===== config.mk =====
export PLATFORM = asap7
export DESIGN_NAME = ddr_deserializer
export DESIGN_NICKNAME = d
export VERILOG_FILES = /design/src/rtl/ddr_deserializer_pkg.sv /design/src/rtl/ddr_deserializer_obuf.sv /design/src/rtl/ddr_deserializer.sv
export SDC_FILE = /design/constraint.sdc
export NUM_CORES = 1
export LEC_CHECK = 0
export BUFFER_PORTS_ARGS = -buffer_cell BUFx4_ASAP7_75t_R
export CAP_MARGIN = 40
export CORE_MARGIN = 1.2
export CORE_UTILIZATION = 34
export CORNER = WC
export CTS_CLUSTER_SIZE = 12
export DETAILED_ROUTE_END_ITERATION = 10
export GPL_TIMING_DRIVEN = 0
export MAX_ROUTING_LAYER = M5
export PLACE_DENSITY_LB_ADDON = 0.15
export SLEW_MARGIN = 10
export SYNTH_ARGS = -nofsm -noshare
export SYNTH_HDL_FRONTEND = slang
export SYNTH_SLANG_ARGS = --single-unit

===== constraint.sdc =====
# times in ps, capacitances in fF
create_clock -name clk -period 950 [get_ports clk]
set_input_delay 142.5 -clock clk [delete_from_list [all_inputs] [get_ports clk]]
set_output_delay 142.5 -clock clk [all_outputs]
set_load 5 [all_outputs]

===== src/rtl/ddr_deserializer_pkg.sv =====
// Shared definitions for the DDR deserializer: width legality, counter sizing,
// and the bit order of the capture-stage sample pair.
package ddr_deserializer_pkg;

  localparam int unsigned PAIR_FIRST  = 1;
  localparam int unsigned PAIR_SECOND = 0;

  typedef enum logic [1:0] {
    ACC_HOLD,
    ACC_PAIR,
    ACC_SLIP
  } acc_mode_e;

  function automatic bit width_legal(input int unsigned dw);
    return (dw >= 4) && ((dw % 2) == 0);
  endfunction

  function automatic int unsigned cnt_width(input int unsigned dw);
    return $clog2(dw + 2);
  endfunction

endpackage


===== src/rtl/ddr_deserializer_obuf.sv =====
// Generic 2-entry valid/ready FIFO. The head register drives the output and
// keeps its last value when the FIFO drains.
module ddr_deserializer_obuf #(
  parameter int unsigned W = 8
) (
  input  logic         clk,
  input  logic         rst,
  input  logic         push,
  input  logic [W-1:0] push_data,
  input  logic         pop,
  output logic [W-1:0] out_data,
  output logic         out_vld,
  output logic         full
);

  logic [W-1:0] head;
  logic [W-1:0] tail;
  logic [1:0]   occ;

  always_ff @(posedge clk or posedge rst) begin
    if (rst) begin
      head <= '0;
      tail <= '0;
      occ  <= 2'd0;
    end else begin
      case (occ)
        2'd0: begin
          if (push) begin
            head <= push_data;
            occ  <= 2'd1;
          end
        end
        2'd1: begin
          if (push && pop) begin
            head <= push_data;
          end else if (pop) begin
            occ <= 2'd0;
          end else if (push) begin
            tail <= push_data;
            occ  <= 2'd2;
          end
        end
        2'd2: begin
          // A push into a full FIFO is only taken when a pop frees the head.
          if (pop) begin
            head <= tail;
            if (push) tail <= push_data;
            else      occ  <= 2'd1;
          end
        end
        default: occ <= 2'd0;
      endcase
    end
  end

  assign out_data = head;
  assign out_vld  = (occ != 2'd0);
  assign full     = (occ == 2'd2);

endmodule


===== src/rtl/ddr_deserializer.sv =====
// Assembles DDR sample pairs into MSB-first words with single-bit slip
// alignment, buffered on a valid/ready stream with sticky overflow.
module ddr_deserializer
  import ddr_deserializer_pkg::*;
#(
  parameter int unsigned DATA_WIDTH = 8
) (
  input  logic                  clk,
  input  logic                  rst,
  input  logic [1:0]            din,
  input  logic                  din_vld,
  input  logic                  bitslip,
  output logic [DATA_WIDTH-1:0] dout_data,
  output logic                  dout_vld,
  input  logic                  dout_rd,
  output logic                  overflow,
  input  logic                  overflow_clr
);

  localparam int unsigned CNT_W = cnt_width(DATA_WIDTH);
  localparam int unsigned SR_W  = DATA_WIDTH + 1;

  generate
    if (!width_legal(DATA_WIDTH)) begin : g_bad_width
      $error("ddr_deserializer: DATA_WIDTH must be even and >= 4");
    end
  endgenerate

  acc_mode_e             mode;
  logic [SR_W-1:0]       sr;
  logic [SR_W-1:0]       sr_next;
  logic [CNT_W-1:0]      cnt;
  logic [CNT_W-1:0]      cnt_after;
  logic [CNT_W-1:0]      cnt_next;
  logic                  word_done;
  logic [DATA_WIDTH-1:0] word;
  logic                  full;
  logic                  pop;
  logic                  push;
  logic                  ovf_set;

  // Valid bits live in sr[cnt-1:0] with the oldest bit at the top, so a
  // completed word is always the DATA_WIDTH bits just below cnt_after.
  always_comb begin
    mode = ACC_HOLD;
    if (din_vld) mode = bitslip ? ACC_SLIP : ACC_PAIR;

    sr_next   = sr;
    cnt_after = cnt;
    unique case (mode)
      ACC_PAIR: begin
        sr_next   = {sr[SR_W-3:0], din[PAIR_FIRST], din[PAIR_SECOND]};
        cnt_after = cnt + CNT_W'(2);
      end
      ACC_SLIP: begin
        sr_next   = {sr[SR_W-2:0], din[PAIR_SECOND]};
        cnt_after = cnt + CNT_W'(1);
      end
      default: ;
    endcase

    word_done = (mode != ACC_HOLD) && (cnt_after >= CNT_W'(DATA_WIDTH));
    word      = (cnt_after == CNT_W'(DATA_WIDTH + 1)) ? sr_next[SR_W-1:1]
                                                      : sr_next[DATA_WIDTH-1:0];
    cnt_next  = word_done ? (cnt_after - CNT_W'(DATA_WIDTH)) : cnt_after;
  end

  assign pop     = dout_vld & dout_rd;
  assign push    = word_done & (~full | pop);
  assign ovf_set = word_done & full & ~pop;

  always_ff @(posedge clk or posedge rst) begin
    if (rst) begin
      sr       <= '0;
      cnt      <= '0;
      overflow <= 1'b0;
    end else begin
      sr  <= sr_next;
      cnt <= cnt_next;
      if (ovf_set)           overflow <= 1'b1;
      else if (overflow_clr) overflow <= 1'b0;
    end
  end

  ddr_deserializer_obuf #(
    .W(DATA_WIDTH)
  ) u_obuf (
    .clk      (clk),
    .rst      (rst),
    .push     (push),
    .push_data(word),
    .pop      (pop),
    .out_data (dout_data),
    .out_vld  (dout_vld),
    .full     (full)
  );

endmodule


===== asap7_excerpts/config.mk =====
# Some lines of asap7/config.mk
# A value set with ?= is a default, which the design's own settings replace.
export DONT_USE_CELLS          = *x1p*_ASAP7* *xp*_ASAP7*
export DONT_USE_CELLS          += SDF* ICG*
export IO_PLACER_H             ?= M4
export IO_PLACER_V             ?= M5
export PLACE_DENSITY ?= 0.60
export MIN_ROUTING_LAYER       ?= M2
export MIN_CLK_ROUTING_LAYER   ?= M4
export MAX_ROUTING_LAYER       ?= M7

===== asap7_excerpts/tech.lef =====
# Some lines of asap7/lef/asap7_tech_1x_201209.lef
LAYER M1
  TYPE ROUTING ;
  DIRECTION VERTICAL ;
  PITCH 0.036 ;
  WIDTH 0.018 ;
END M1
LAYER M2
  TYPE ROUTING ;
  DIRECTION HORIZONTAL ;
  WIDTH 0.018 ;
  PITCH 0.045 0.036 ;
END M2
LAYER M3
  TYPE ROUTING ;
  DIRECTION VERTICAL ;
  PITCH 0.036 ;
  WIDTH 0.018 ;
END M3
LAYER M4
  TYPE ROUTING ;
  DIRECTION HORIZONTAL ;
  PITCH 0.048 ;
  WIDTH 0.024 ;
END M4
LAYER M5
  TYPE ROUTING ;
  DIRECTION VERTICAL ;
  PITCH 0.048 ;
  WIDTH 0.024 ;
END M5
LAYER M6
  TYPE ROUTING ;
  DIRECTION HORIZONTAL ;
  PITCH 0.064 ;
  WIDTH 0.032 ;
END M6
LAYER M7
  TYPE ROUTING ;
  DIRECTION VERTICAL ;
  PITCH 0.064 ;
  WIDTH 0.032 ;
  TYPE ROUTING ;
  DIRECTION VERTICAL ;
END M7
# Some lines of asap7/lef/asap7sc7p5t_28_R_1x_220121a.lef
SITE asap7sc7p5t
  CLASS CORE ;
  SIZE 0.054 BY 0.270 ;
END asap7sc7p5t

===== asap7_excerpts/setRC.tcl =====
# Some lines of asap7/setRC.tcl
# Resistance in kohm and capacitance in fF, per um of wire. Final timing uses extracted values instead.
set_layer_rc -layer M2 -resistance 4.62311E-02 -capacitance 1.84542E-01
set_layer_rc -layer M3 -resistance 3.63251E-02 -capacitance 1.53955E-01
set_layer_rc -layer M4 -resistance 2.03083E-02 -capacitance 1.89434E-01
set_layer_rc -layer M5 -resistance 1.93005E-02 -capacitance 1.71593E-01
set_layer_rc -layer M6 -resistance 1.18619E-02 -capacitance 1.76146E-01
set_layer_rc -layer M7 -resistance 1.25311E-02 -capacitance 1.47030E-01
set_wire_rc -signal -resistance 3.23151E-02 -capacitance 1.73323E-01
set_wire_rc -clock -resistance 5.13971E-02 -capacitance 1.44549E-01

===== asap7_excerpts/cells.lib =====
/* An excerpt, not the whole library; the values are those that the flow read. Cells: for some kinds
   of gate, the type with the most instances after synthesis of the first run. Some cells of the
   worst setup path after layout of the first run are included. Delay tables are given for some arcs
   of that path. Where several tables fit an arc's edges, the slowest sets its delay; tables that
   set no delay on this path are left out. Units and nominal conditions, the same in each file, are
   given once. Everything else is left out. */
/* asap7/lib/NLDM/asap7sc7p5t_AO_RVT_SS_nldm_211120.lib.gz */
library (asap7sc7p5t_AO_RVT_SS_nldm_211120) {
  delay_model : table_lookup;
  capacitive_load_unit (1,ff);
  leakage_power_unit : "1pW";
  time_unit : "1ps";
  voltage_unit : "1V";
  nom_temperature : 100;
  nom_voltage : 0.63;
  operating_conditions (PVT_0P63V_100C) {
    process : 1;
    temperature : 100;
    voltage : 0.63;
  }
  lu_table_template (delay_template_7x7_x1) {
    variable_1 : input_net_transition;
    variable_2 : total_output_net_capacitance;
  }
  cell (AO221x2_ASAP7_75t_R) {
    area : 0.16038;
    pin (Y) {
      direction : output;
      function : "(A1 * A2) + (B1 * B2) + (C)";
      timing () {
        related_pin : "B1";
        timing_sense : positive_unate;
        timing_type : combinational;
        when : "(A1 * !A2 * B2 * !C)";
        cell_rise (delay_template_7x7_x1) {
          index_1 ("5, 10, 20, 40, 80, 160, 320");
          index_2 ("1.44, 2.88, 5.76, 11.52, 23.04, 46.08, 92.16");
          values ( \
            "40.5366, 47.1998, 58.2554, 77.8644, 115.238, 189.174, 336.674", \
            "42.0586, 48.6873, 59.7484, 79.3708, 116.749, 190.683, 338.181", \
            "45.1738, 51.8012, 62.8557, 82.471, 119.851, 193.792, 341.297", \
            "52.1909, 58.6961, 69.7369, 89.4772, 126.741, 200.693, 348.204", \
            "64.1465, 70.9309, 82.0318, 101.661, 139.058, 213.03, 360.553", \
            "82.152, 89.2169, 100.744, 120.677, 158.289, 232.142, 379.636", \
            "107.16, 115.142, 127.33, 147.535, 185.191, 259.416, 406.778" \
          );
        }
      }
    }
    pin (A1) {
      direction : input;
      capacitance : 0.436488;
      rise_capacitance : 0.432313;
      fall_capacitance : 0.436488;
    }
    pin (A2) {
      direction : input;
      capacitance : 0.404571;
      rise_capacitance : 0.403879;
      fall_capacitance : 0.404571;
    }
    pin (B1) {
      direction : input;
      capacitance : 0.483565;
      rise_capacitance : 0.483267;
      fall_capacitance : 0.483565;
    }
    pin (B2) {
      direction : input;
      capacitance : 0.450588;
      rise_capacitance : 0.450588;
      fall_capacitance : 0.446798;
    }
    pin (C) {
      direction : input;
      capacitance : 0.447812;
      rise_capacitance : 0.443898;
      fall_capacitance : 0.447812;
    }
  }
}
/* asap7/lib/NLDM/asap7sc7p5t_INVBUF_RVT_SS_nldm_220122.lib.gz */
library (asap7sc7p5t_INVBUF_RVT_SS_nldm_211120) {
  cell (INVx1_ASAP7_75t_R) {
    area : 0.04374;
    leakage_power () {
      value : 707.158;
    }
    pin (Y) {
      direction : output;
      function : "!A";
    }
    pin (A) {
      direction : input;
      capacitance : 0.578766;
      rise_capacitance : 0.578766;
      fall_capacitance : 0.578112;
    }
  }
}
/* asap7/lib/NLDM/asap7sc7p5t_OA_RVT_SS_nldm_211120.lib.gz */
library (asap7sc7p5t_OA_RVT_SS_nldm_211120) {
  cell (OA21x2_ASAP7_75t_R) {
    area : 0.10206;
    leakage_power () {
      value : 2495.68;
    }
    pin (Y) {
      direction : output;
      function : "(A1 * B) + (A2 * B)";
    }
    pin (A1) {
      direction : input;
      capacitance : 0.513005;
      rise_capacitance : 0.508331;
      fall_capacitance : 0.513005;
    }
    pin (A2) {
      direction : input;
      capacitance : 0.542924;
      rise_capacitance : 0.542924;
      fall_capacitance : 0.542145;
    }
    pin (B) {
      direction : input;
      capacitance : 0.531608;
      rise_capacitance : 0.531608;
      fall_capacitance : 0.525547;
    }
  }
}
/* asap7/lib/NLDM/asap7sc7p5t_SEQ_RVT_SS_nldm_220123.lib */
library (asap7sc7p5t_SEQ_RVT_SS_nldm_220123) {
  lu_table_template (delay_template_7x7) {
    variable_1 : input_net_transition;
    variable_2 : total_output_net_capacitance;
  }
  cell (DFFASRHQNx1_ASAP7_75t_R) {
    area : 0.37908;
    leakage_power () {
      value : 4004.39;
    }
    pin (QN) {
      direction : output;
      function : "IQN";
      timing () {
        related_pin : "CLK";
        timing_sense : non_unate;
        timing_type : rising_edge;
        cell_fall (delay_template_7x7) {
          index_1 ("5, 10, 20, 40, 80, 160, 320");
          index_2 ("0.72, 1.44, 2.88, 5.76, 11.52, 23.04, 46.08");
          values ( \
            "80.3453, 89.6984, 103.894, 124.444, 157.11, 215.258, 327.35", \
            "82.1774, 91.5516, 105.75, 126.286, 158.988, 217.08, 329.112", \
            "85.879, 95.2297, 109.433, 129.978, 162.66, 220.817, 332.963", \
            "92.7843, 102.134, 116.347, 136.878, 169.595, 227.733, 339.94", \
            "103.8, 113.186, 127.4, 147.952, 180.674, 238.76, 350.848", \
            "119.48, 128.851, 143.06, 163.615, 196.357, 254.443, 366.515", \
            "141.763, 151.05, 165.217, 185.76, 218.484, 276.574, 388.898" \
          );
        }
      }
    }
    pin (CLK) {
      direction : input;
      capacitance : 0.433982;
      rise_capacitance : 0.433982;
      fall_capacitance : 0.433396;
    }
    pin (D) {
      direction : input;
      capacitance : 0.527811;
      rise_capacitance : 0.527811;
      fall_capacitance : 0.521693;
    }
    pin (RESETN) {
      direction : input;
      capacitance : 0.704025;
      rise_capacitance : 0.704025;
      fall_capacitance : 0.701066;
    }
    pin (SETN) {
      direction : input;
      capacitance : 1.02641;
      rise_capacitance : 1.02641;
      fall_capacitance : 1.0259;
    }
    ff (IQN,IQNN) {
      clear : "!SETN";
      clocked_on : "CLK";
      next_state : "!D";
      preset : "!RESETN";
    }
  }
}
/* asap7/lib/NLDM/asap7sc7p5t_SIMPLE_RVT_SS_nldm_211120.lib.gz */
library (asap7sc7p5t_SIMPLE_RVT_SS_nldm_211120) {
  lu_table_template (delay_template_7x7_x1) {
    variable_1 : input_net_transition;
    variable_2 : total_output_net_capacitance;
  }
  cell (AND4x1_ASAP7_75t_R) {
    area : 0.10206;
    pin (Y) {
      direction : output;
      function : "(A * B * C * D)";
      timing () {
        related_pin : "D";
        timing_sense : positive_unate;
        timing_type : combinational;
        cell_rise (delay_template_7x7_x1) {
          index_1 ("5, 10, 20, 40, 80, 160, 320");
          index_2 ("0.72, 1.44, 2.88, 5.76, 11.52, 23.04, 46.08");
          values ( \
            "43.3914, 49.9069, 60.9127, 80.4772, 117.769, 191.556, 338.79", \
            "44.5257, 51.027, 62.0362, 81.602, 118.901, 192.684, 339.922", \
            "46.4281, 52.9465, 63.9305, 83.499, 120.806, 194.587, 341.828", \
            "49.7909, 56.275, 67.2258, 86.797, 124.097, 197.876, 345.118", \
            "55.1889, 61.8948, 73.0476, 92.7274, 130.075, 203.869, 351.122", \
            "63.6365, 70.4757, 81.997, 101.987, 139.692, 213.554, 360.796", \
            "76.2122, 83.6439, 95.6035, 116.203, 154.206, 228.543, 376.109" \
          );
        }
      }
    }
    pin (A) {
      direction : input;
      capacitance : 0.553061;
      rise_capacitance : 0.552403;
      fall_capacitance : 0.553061;
    }
    pin (B) {
      direction : input;
      capacitance : 0.510941;
      rise_capacitance : 0.510941;
      fall_capacitance : 0.502132;
    }
    pin (C) {
      direction : input;
      capacitance : 0.507309;
      rise_capacitance : 0.507309;
      fall_capacitance : 0.496968;
    }
    pin (D) {
      direction : input;
      capacitance : 0.526481;
      rise_capacitance : 0.526481;
      fall_capacitance : 0.514802;
    }
  }
  cell (NAND2x1_ASAP7_75t_R) {
    area : 0.08748;
    leakage_power () {
      value : 1019.9;
    }
    pin (Y) {
      direction : output;
      function : "(!A) + (!B)";
    }
    pin (A) {
      direction : input;
      capacitance : 0.924899;
      rise_capacitance : 0.924899;
      fall_capacitance : 0.89242;
    }
    pin (B) {
      direction : input;
      capacitance : 0.924444;
      rise_capacitance : 0.924352;
      fall_capacitance : 0.924444;
    }
  }
}

## The excerpt's cells in the synthesized netlist of the first run

Cells by type:

| cell | count | area (um^2) |
|---|---|---|
| DFFASRHQNx1 | 32 | 12.131 |
| INVx1 | 32 | 1.400 |
| NAND2x1 | 20 | 1.750 |
| OA21x2 | 18 | 1.837 |
| AO221x2 | 6 | 0.962 |
| AND4x1 | 6 | 0.612 |
| types not in the excerpt (24) | 97 | 9.987 |
| all cells | 211 | 28.679 |

## Worst setup path after layout of the first run, arc by arc

Extracted parasitics: loads include the wires, and delays are computed at the effective capacitance, not at the whole load.

- Path type: register -> register
- Clock arrival at the launching flip-flop: 74.6 ps

Arcs:

| cell | timing arc | transitions | input wire delay (ps) | input slew (ps) | fanout | load (fF) | arc delay (ps) |
|---|---|---|---|---|---|---|---|
| DFFASRHQNx1 | CLK -> QN | rise -> fall | 0.0 | 47.2 | 5 | 4.37 | 128.8 |
| AOI211x1 | C -> Y | fall -> rise | 0.3 | 77.2 | 5 | 4.29 | 72.2 |
| XNOR2x2 | B -> Y | rise -> rise | 0.6 | 113.0 | 5 | 3.49 | 69.4 |
| AND4x1 | D -> Y | rise -> rise | 0.3 | 36.2 | 2 | 2.54 | 64.0 |
| OA22x2 | B2 -> Y | rise -> rise | 0.1 | 49.4 | 8 | 6.05 | 58.8 |
| AO221x2 | B1 -> Y | rise -> rise | 0.8 | 52.7 | 1 | 0.64 | 52.3 |

- Arrival time: 522.1 ps
- Required time: 999.8 ps
- Slack: 477.7 ps

==> flow_summary_export.csv, run 1 <==
group,metric,value,unit
finish,layout.nets,275,
worst_hold_path,holdPathStages,2,
sta,whs,77.1,ps
worst_setup_path,reg2reg_depth,5,
clocking,cts_hold_buf,0,
worst_setup_path,r2r-end,"u_obuf.out_data[7]",
global_routing,grt_overflow,0,
sta,setup_viol,0,
detailed_routing,vias,1958,
synthesis,synth_warnings,1,
synthesis,ys_ff_latch,32,
clocking,cts.sinks,32,
synthesis,synthTopCellsByCount,"DFFASRHQNx1 (32), INVx1 (32), NAND2x1 (20), OA21x2 (18), NOR2x1 (15)",
sta,worst_pin_slew,117,ps
finish,stdcell_count,334,
finish,final_layout_size_suffix_gt1_share,38.4,%
worst_setup_path,crit_path_top_delay_cell,"DFFASRHQNx1",
worst_hold_path,hold_class,"input port to register",
sta,setup_ws,478,ps
detailed_routing,first_iter_violations,54,
worst_setup_path,endpoint_kind,"register",
synthesis,async_reset_ff_share,100,%
die,floorplan.die.width,11.6,um
worst_hold_path,whs_endpoint,"overflow",
synthesis,ys_dominant_reg_cell,"DFFASRHQNx1",
die,coreArea,81.3,um2
synthesis,yosysTopAreaCellShare,42.3,%
die,die_y,11.6,um
placed_design,dp_cells,326,
clocking,cts_made_buffers,5,
worst_setup_path,worstPathMaxFanout,8,
worst_setup_path,reg2reg_setup_slack,478,ps
worst_setup_path,crit_type,"register to register",
power_and_ir_drop,power_leakage,342,nW
placed_design,dp.final_hpwl,399,um
sta,max_slew_margin,63.6,%
clocking,clk_pin_slew_worst_paths,48,ps
worst_hold_path,min_from,"overflow_clr",
synthesis,seq_area_frac_synth,42.3,%
detailed_routing,wirelength,521,um
synthesis,synth_cell_type_count,30,
finish,diodes,0,
detailed_routing,wl_per_cell,1.56,um
worst_setup_path,start_kind,"register",
sta,hold_viol,0,
die,die_area,134,um2
placed_design,port_buffers,16,
placed_design,gp_congestion,0.571,
run_status,status,"finished clean",
synthesis,syn_inst,211,
worst_setup_path,path_cells,"AOI211x1, XNOR2x2, AND4x1, OA22x2, AO221x2",
clocking,post_cts_resized,0,
sta,totalNegativeSetupSlack,0,ps
global_routing,grt_pass1_vias,1801,
synthesis,syn_area_per_cell,0.136,um2
global_routing,grt_max_degree,15,
sta,timing.final.crit_share,49.7,%
worst_setup_path,cp.buffers_inverters,0,
sta,fmax,2120,MHz
die,start_util,35.3,%
worst_setup_path,critical_path.top_delay_family,"compound AO/OA/AOI/OAI gates",
clocking,cts_root_buf,"BUFx2",
worst_setup_path,max_stage_delay,129,ps
detailed_routing,antenna_left,0,
sta,finalCriticalPeriod,472,ps
sta,clock_skew,8.22,ps
detailed_routing,drc,0,
clocking,tritoncts,"built",
global_routing,grt_use_total,6.49,%
synthesis,synth_largest_area_cell,"DFFASRHQNx1",
clocking,cts_buffer_depth,2,
worst_setup_path,r2r-start,"cnt[1]",
die,io_pins,18,
sta,rsz0062_at_grt,"false",
clocking,htree_levels,2,
die,rows,33,
flow_run,drv_cap,0,
finish,area_growth,21.7,%
global_routing,grt_pass1_wl,865,um
detailed_routing,first_pass_iters,3,
power_and_ir_drop,power.density,3950,mW/mm2
clocking,cts_setup_buffers,0,
synthesis,synth_area,28.7,um2
sta,drv_slew,0,
placed_design,place_ws,401,ps
synthesis,synth_top_cells_by_area,"DFFASRHQNx1 (42%), OA21x2 (6.4%), NAND2x1 (6.1%)",
worst_setup_path,critPathRequiredTime,1000,ps
detailed_routing,viasPerCell,5.86,
clocking,insertion_delay,77,ps
power_and_ir_drop,vdd_drop_max,0.840,mV
worst_setup_path,crit_arrival,522,ps
kinds of logic (layout without fill, tap and decap cells):
kind of cell / Yosys count / in the layout / share of synthesized area [%]
XOR/XNOR: 4 / 4 / 2.24
AO/OA/AOI/OAI: 47 / 47 / 19.7
flip-flops: 32 / 32 / 42.3
buffers and inverters: 52 / 78 / 10.6
AND/OR/NAND/NOR: 75 / 75 / 25.1
other: 1 / 32 / 0.153
layout by cell type, fill, tap and decap left out, types with 8 or more instances in the layout:
cell type,netlist,final
OA211x2,8,8
INVx1,32,31
NAND2x1,20,20
DFFASRHQNx1,32,32
NOR2x1,15,15
TIEHIx1,1,32
BUFx2,12,17
OR4x1,9,9
BUFx4,0,16
OA21x2,18,18
worst max-delay path by stage:
| stage | start | endpoint | cells after the start |
|---|---|---|---|
| final | cnt[1] | u_obuf.out_data[7] | 5 |
| after global routing | cnt[1] | u_obuf.out_data[7] | 5 |
| after CTS | cnt[1] | u_obuf.out_data[7] | 5 |
| after detailed placement | bitslip | u_obuf.out_data[2] | 8 |
| after global placement | bitslip | u_obuf.out_data[3] | 8 |
| after floorplan | din_vld | u_obuf.out_data[2] | 7 |
power by group:
| group | internal [mW] | switching, mW |
|---|---|---|
| registers | 0.0433 | 0.00748 |
| logic | 0.0320 | 0.0299 |
| clock network | 0.0139 | 0.0110 |
worst register-to-register path, stage by stage (launching register included):
cell         delay, ps
DFFASRHQNx1        129
AOI211x1            73
XNOR2x2             70
AND4x1              64
OA22x2              59
AO221x2             53
per-stage QoR:
stage,instance area [um2],power [mW],utilization (%)
after detailed placement,34.0,0.114,41.8
after CTS,34.9,0.139,42.9
after global routing,34.9,0.144,42.9
after global placement,33.6,0.114,41.3
final,34.9,0.138,42.9
after floorplan,30.0,0.102,-
registers in the layout (all words and copies together), names as in the netlist:
| register | cells |
|---|---|
| u_obuf.occ | 2 |
| overflow | 1 |
| u_obuf.tail | 8 |
| cnt | 4 |
| sr | 9 |
| u_obuf.out_data | 8 |
cell type report:
type	count	area, um2
buffer	20	1.63
clock buffer	8	0.948
fill	452	46.4
inverter	32	1.41
multi-input combinational	126	13.5
sequential	32	12.1
tap	66	1.92
tie	32	1.40
timing repair buffer	18	1.98
layer usage:
metal	vias up	wire (um)	global-route usage [%]
M7	-	0	-
M1	783	-	-
M6	0	0	-
M5	0	13	1.34
M3	58	228	8.85
M2	1102	252	12.8
M4	15	26	1.45
(Power assumes the default switching activity.)
==> inputs of run 2 (changes only) <==
==> constraint.sdc (replaced) <==
# times in ps, capacitances in fF
create_clock -name clk -period 390 [get_ports clk]
set_input_delay 58.5 -clock clk [delete_from_list [all_inputs] [get_ports clk]]
set_output_delay 58.5 -clock clk [all_outputs]
set_load 5 [all_outputs]
==> flow_summary_export.csv, run 2 (synthesis results as in run 1) <==
group,metric,value,unit
power_and_ir_drop,clkPwrFrac,14.1,%
power_and_ir_drop,switchingPower,0.129,mW
finish,diodes,0,
worst_hold_path,hold_class,"input port to async pin",
global_routing,grt_overflow,0,
detailed_routing,antenna_left,0,
worst_setup_path,critical_path.top_delay_family,"compound AO/OA/AOI/OAI gates",
detailed_routing,route.m4.wl,39,um
worst_setup_path,cp.buffers_inverters,3,
placed_design,port_buffers,16,
clocking,insertion_delay,78,ps
sta,timing.final.crit_share,109,%
detailed_routing,wl_m2,243,um
die,start_util,35.3,%
finish,layout.nets,294,
die,die_y,11.6,um
run_status,violations,"negative setup slack",
placed_design,gp_congestion,0.589,
placed_design,dp.final_hpwl,394,um
power_and_ir_drop,power.density,9420,mW/mm2
worst_setup_path,worstPathMaxFanout,6,
sta,worst_pin_slew,112,ps
clocking,htree_levels,2,
sta,clock_skew,7.13,ps
global_routing,grt_use_total,7.19,%
clocking,cts_buffer_depth,2,
clocking,clk_pin_slew_worst_paths,57,ps
sta,fmax,2350,MHz
finish,final_layout_size_suffix_gt1_share,44.9,%
finish,fin_area,37.3,um2
global_routing,grt_pass1_vias,1923,
worst_setup_path,crit_arrival,476,ps
finish,largest_reg_flops,9,
die,io_pins,18,
finish,postLayoutCoreUtil,45.9,%
power_and_ir_drop,power_leakage,405,nW
worst_setup_path,critPathRequiredTime,441,ps
die,rows,33,
detailed_routing,drc,0,
die,floorplan.die.width,11.6,um
detailed_routing,wl_per_cell,1.66,um
power_and_ir_drop,sw_frac_of_total,36.8,%
power_and_ir_drop,seqPwrFrac,35.0,%
sta,max_slew_margin,65.1,%
sta,hold_viol,0,
sta,setup_viol,19,
worst_setup_path,crit_type,"register to register",
die,coreArea,81.3,um2
power_and_ir_drop,vdd_drop_max,2.43,mV
global_routing,grt_max_degree,18,
global_routing,grt_pass1_wl,958,um
clocking,cts.sinks,32,
detailed_routing,wl_m3,291,um
sta,totalNegativeSetupSlack,-497,ps
sta,setup_ws,-34.8,ps
run_status,status,"complete, but fails checks",
finish,multi_input_area,14.1,um2
detailed_routing,first_iter_violations,65,
worst_setup_path,start_kind,"register",
finish,regArea,12.1,um2
detailed_routing,wirelength,587,um
worst_setup_path,endpoint_kind,"register",
worst_setup_path,max_stage_delay,103,ps
sta,finalCriticalPeriod,425,ps
die,die_area,134,um2
clocking,cts_root_buf,"BUFx2",
finish,area_growth,30.0,%
detailed_routing,first_pass_iters,5,
detailed_routing,viasPerCell,6.02,
clocking,cts_made_buffers,5,
clocking,tritoncts,"built",
sta,drv_slew,0,
power_and_ir_drop,p_int,0.222,mW
worst_setup_path,crit_path_top_delay_cell,"DFFASRHQNx1",
power_and_ir_drop,power.total,0.351,mW
sta,rsz0062_at_grt,"true",
finish,largest-register,"sr",
finish,nFillCells,484,
flow_run,drv_cap,0,
finish,final_cell_mix,"DFFASRHQNx1 (32), TIEHIx1 (32), INVx1 (31)",
worst_setup_path,path_cells,"AOI211x1, BUFx3, OR2x2, AO221x1, BUFx6f, BUFx12f, NAND2x2, OA21x2",
placed_design,postPlaceCellArea,34.2,um2
power_and_ir_drop,combPwrFrac,50.9,%
detailed_routing,vias,2125,
run 2: cell count changes in the layout (fill, tap and decap cells not counted), sizes merged:
cell and delta:
BUF +15, INV +2, NOR2 +1, OA211 +1
run 2: routing by layer:
metal / up-vias / global-route usage (%) / part of all wire, %
M6: 0 / - / 0
M7: - / - / 0
M2: 1195 / 13.3 / 41
M1: 825 / - / -
M5: 0 / 1.34 / 2.0
M4: 18 / 1.98 / 6.6
M3: 87 / 10.4 / 50
run 2: power groups by stage:
stage / Sequential [mW] / Combinational [mW] / Clock, mW
2_1_floorplan: 0.125 / 0.125 / 0
3_3_place_gp: 0.127 / 0.152 / 0
3_5_place_dp: 0.127 / 0.154 / 0
4_1_cts: 0.124 / 0.175 / 0.0510
5_1_grt: 0.124 / 0.188 / 0.0534
6_report: 0.123 / 0.179 / 0.0497
run 2: worst register-to-register path, delay by kind of cell (launching register included):
family	cells	stage delay [ps]
AOI/OAI and AO/OA	3	132
buffers and inverters	3	113
DFF	1	103
and+or+nand+nor	2	50
run 2: cell type report:
cell class | instances | share of cell area, %
multi-input combinational | 128 | 37.8
sequential | 32 | 32.5
tap | 66 | 5.16
clock inverter | 2 | 0.430
clock buffer | 6 | 1.52
buffer | 17 | 4.38
inverter | 32 | 3.79
timing repair buffer | 38 | 10.6
tie | 32 | 3.75
run 2: path summary, 6_finish.rpt:
path | cells after the start | from | to | slack (ps)
hold reg to reg | 1 | overflow | overflow | 80
hold / removal | 2 | rst | u_obuf.out_data[3] | 5
min in group clk | 3 | overflow_clr | overflow | 13
setup / recovery | 8 | cnt[0] | u_obuf.tail[2] | -35
setup reg to reg | 8 | cnt[0] | u_obuf.tail[2] | -35
max in group asynchronous | 3 | rst | sr[7] | 273
run 2: repair_timing:
action / 4_1_cts / 5_1_grt
setup buffers: 13 / 7
pin swaps: 9 / 8
hold buffers: 1 / 0
resized for setup: 9 / 6
endpoints found under the hold margin: 1 / 0
endpoints found under the setup margin: 19 / 19
cloned: 3 / 1
run 2: stage by stage:
| step | hold WS [ps] | cells | setup slack, ps |
|---|---|---|---|
| floorplan | 50.6 | 242 | -37.7 |
| global placement | 81.0 | 324 | -69.0 |
| detailed placement | 82.0 | 325 | -72.1 |
| CTS | 6.31 | 349 | -44.4 |
| global route | 4.98 | 353 | -51.1 |
| finish | 5.25 | 353 | -34.8 |
==> inputs of run 3 (changes only) <==
--- a/config.mk
+++ b/config.mk
@@ -10,6 +10,7 @@
 export CORE_MARGIN = 1.2
 export CORE_UTILIZATION = 34
 export CORNER = WC
+export CTS_BUF_LIST = BUFx8_ASAP7_75t_R BUFx16f_ASAP7_75t_R
 export CTS_CLUSTER_SIZE = 12
 export DETAILED_ROUTE_END_ITERATION = 10
 export GPL_TIMING_DRIVEN = 0
==> flow_summary_export.csv, run 3 (synthesis results as in run 1) <==
group,metric,value,unit
sta,setup_viol,16,
sta,setup_ws,-21.9,ps
sta,clock_skew,2.63,ps
worst_hold_path,hold_class,"input port to register",
global_routing,grt_use_total,7.20,%
run_status,status,"complete, but fails checks",
sta,rsz0062_at_grt,"true",
global_routing,grt_pass1_vias,1927,
worst_setup_path,critPathRequiredTime,428,ps
finish,layout.nets,293,
clocking,insertion_delay,67,ps
detailed_routing,wl_per_cell,1.64,um
sta,worst_pin_slew,113,ps
finish,diodes,0,
detailed_routing,drc,0,
sta,finalCriticalPeriod,412,ps
global_routing,grt_overflow,0,
global_routing,grt_max_degree,18,
worst_setup_path,path_cells,"AOI211x1, BUFx3, OR2x2, AO221x1, BUFx6f, BUFx12f, NAND2x2, OA21x2",
placed_design,port_buffers,16,
clocking,cts.sinks,32,
run_status,violations,"negative setup slack",
worst_setup_path,start_kind,"register",
power_and_ir_drop,power_leakage,411,nW
clocking,cts_root_buf,"BUFx8",
clocking,clk_pin_slew_worst_paths,22,ps
finish,largest-register,"sr",
worst_setup_path,crit_type,"register to register",
die,io_pins,18,
detailed_routing,top_layer,"M5",
flow_run,drv_cap,0,
worst_setup_path,worstPathMaxFanout,5,
worst_setup_path,crit_arrival,450,ps
placed_design,dp.final_hpwl,394,um
power_and_ir_drop,power.density,9730,mW/mm2
detailed_routing,viasPerCell,6.01,
die,start_util,35.3,%
detailed_routing,vias,2114,
worst_setup_path,max_stage_delay,92,ps
finish,final_layout_size_suffix_gt1_share,44.4,%
die,die_area,134,um2
finish,area_growth,30.8,%
finish,final_cell_mix,"DFFASRHQNx1 (32), TIEHIx1 (32), INVx1 (31)",
sta,timing.final.crit_share,106,%
detailed_routing,first_iter_violations,64,
worst_setup_path,crit_path_top_delay_cell,"DFFASRHQNx1",
detailed_routing,wl_m3,282,um
detailed_routing,first_pass_iters,2,
clocking,cts_made_buffers,5,
sta,drv_slew,0,
clocking,tritoncts,"built",
power_and_ir_drop,vdd_drop_max,2.57,mV
sta,hold_viol,0,
detailed_routing,wirelength,577,um
detailed_routing,route.m4.wl,39,um
sta,max_slew_margin,64.7,%
worst_setup_path,endpoint_kind,"register",
detailed_routing,wl_m2,244,um
die,floorplan.die.width,11.6,um
die,die_y,11.6,um
placed_design,gp_congestion,0.589,
detailed_routing,antenna_left,0,
sta,fmax,2430,MHz
die,rows,33,
die,coreArea,81.3,um2
clocking,cts_buffer_depth,2,
global_routing,grt_pass1_wl,954,um
finish,postLayoutCoreUtil,46.1,%
finish,largest_reg_flops,9,
sta,totalNegativeSetupSlack,-246,ps
clocking,htree_levels,2,
-- run 3: changes by cell type in the layout (fill, tap and decap cells not counted), sizes merged --
cell  before  now
INV       34   35
BUF       61   59
-- run 3: power by group --
part / switching [mW] / internal (mW) / leakage [nW]
Clock: 0.0301 / 0.0364 / 19.7
Sequential: 0.0172 / 0.106 / 78.7
Combinational: 0.0814 / 0.0933 / 312
Total: 0.129 / 0.236 / 411
-- run 3: what timing repair did --
item / 4_1_cts / 5_1_grt
gates resized for setup: 8 / 4
hold buffers: 0 / 0
setup buffers: 13 / 6
pin swaps: 9 / 4
cloned: 3 / 1
setup endpoints to repair: 19 / 19
-- run 3: worst paths after layout --
kind	end	start	cells past startpoint	slack [ps]
min	overflow	overflow_clr	2	10
max in group asynchronous	sr[7]	rst	3	261
min in group asynchronous	cnt[0]	rst	2	27
max reg2reg	u_obuf.tail[2]	cnt[0]	8	-22
min reg2reg	overflow	overflow	1	81
max	u_obuf.tail[2]	cnt[0]	8	-22
-- run 3: layout make-up --
class                           count  area (um2)
Buffer                             18        1.71
Clock buffer                        5       0.875
Clock inverter                      3       0.219
Fill cell                         490        43.8
Inverter                           32        1.41
Multi-Input combinational cell    128        14.0
Sequential cell                    32        12.1
Tap cell                           66        1.92
Tie cell                           32        1.40
Timing Repair Buffer               36        3.81
-- run 3: per-stage QoR --
stage	hold slack, ps	area, um2	instances	worst slack [ps]	power (mW)
6_report	9.71	37.5	352	-21.9	0.365
2_1_floorplan	50.6	30.4	242	-37.7	0.249
3_5_place_dp	82.0	34.2	325	-72.1	0.281
3_3_place_gp	81.0	34.0	324	-69.0	0.280
5_1_grt	9.77	37.5	352	-37.9	0.380
4_1_cts	8.84	37.2	348	-39.5	0.366
-- run 3: metal layers --
| metal | GRT usage, % | vias up |
|---|---|---|
| M1 | - | 823 |
| M2 | 13.0 | 1188 |
| M3 | 10.6 | 87 |
| M4 | 1.98 | 16 |
| M5 | 1.47 | 0 |
| M6 | - | 0 |
| M7 | - | - |
-- run 3: critical path: cells and delay by family (launching register included) --
family          cells  cell delay [ps]
compound gates      3              130
flops               1               92
simple gates        2               49
buf+inv             3              110
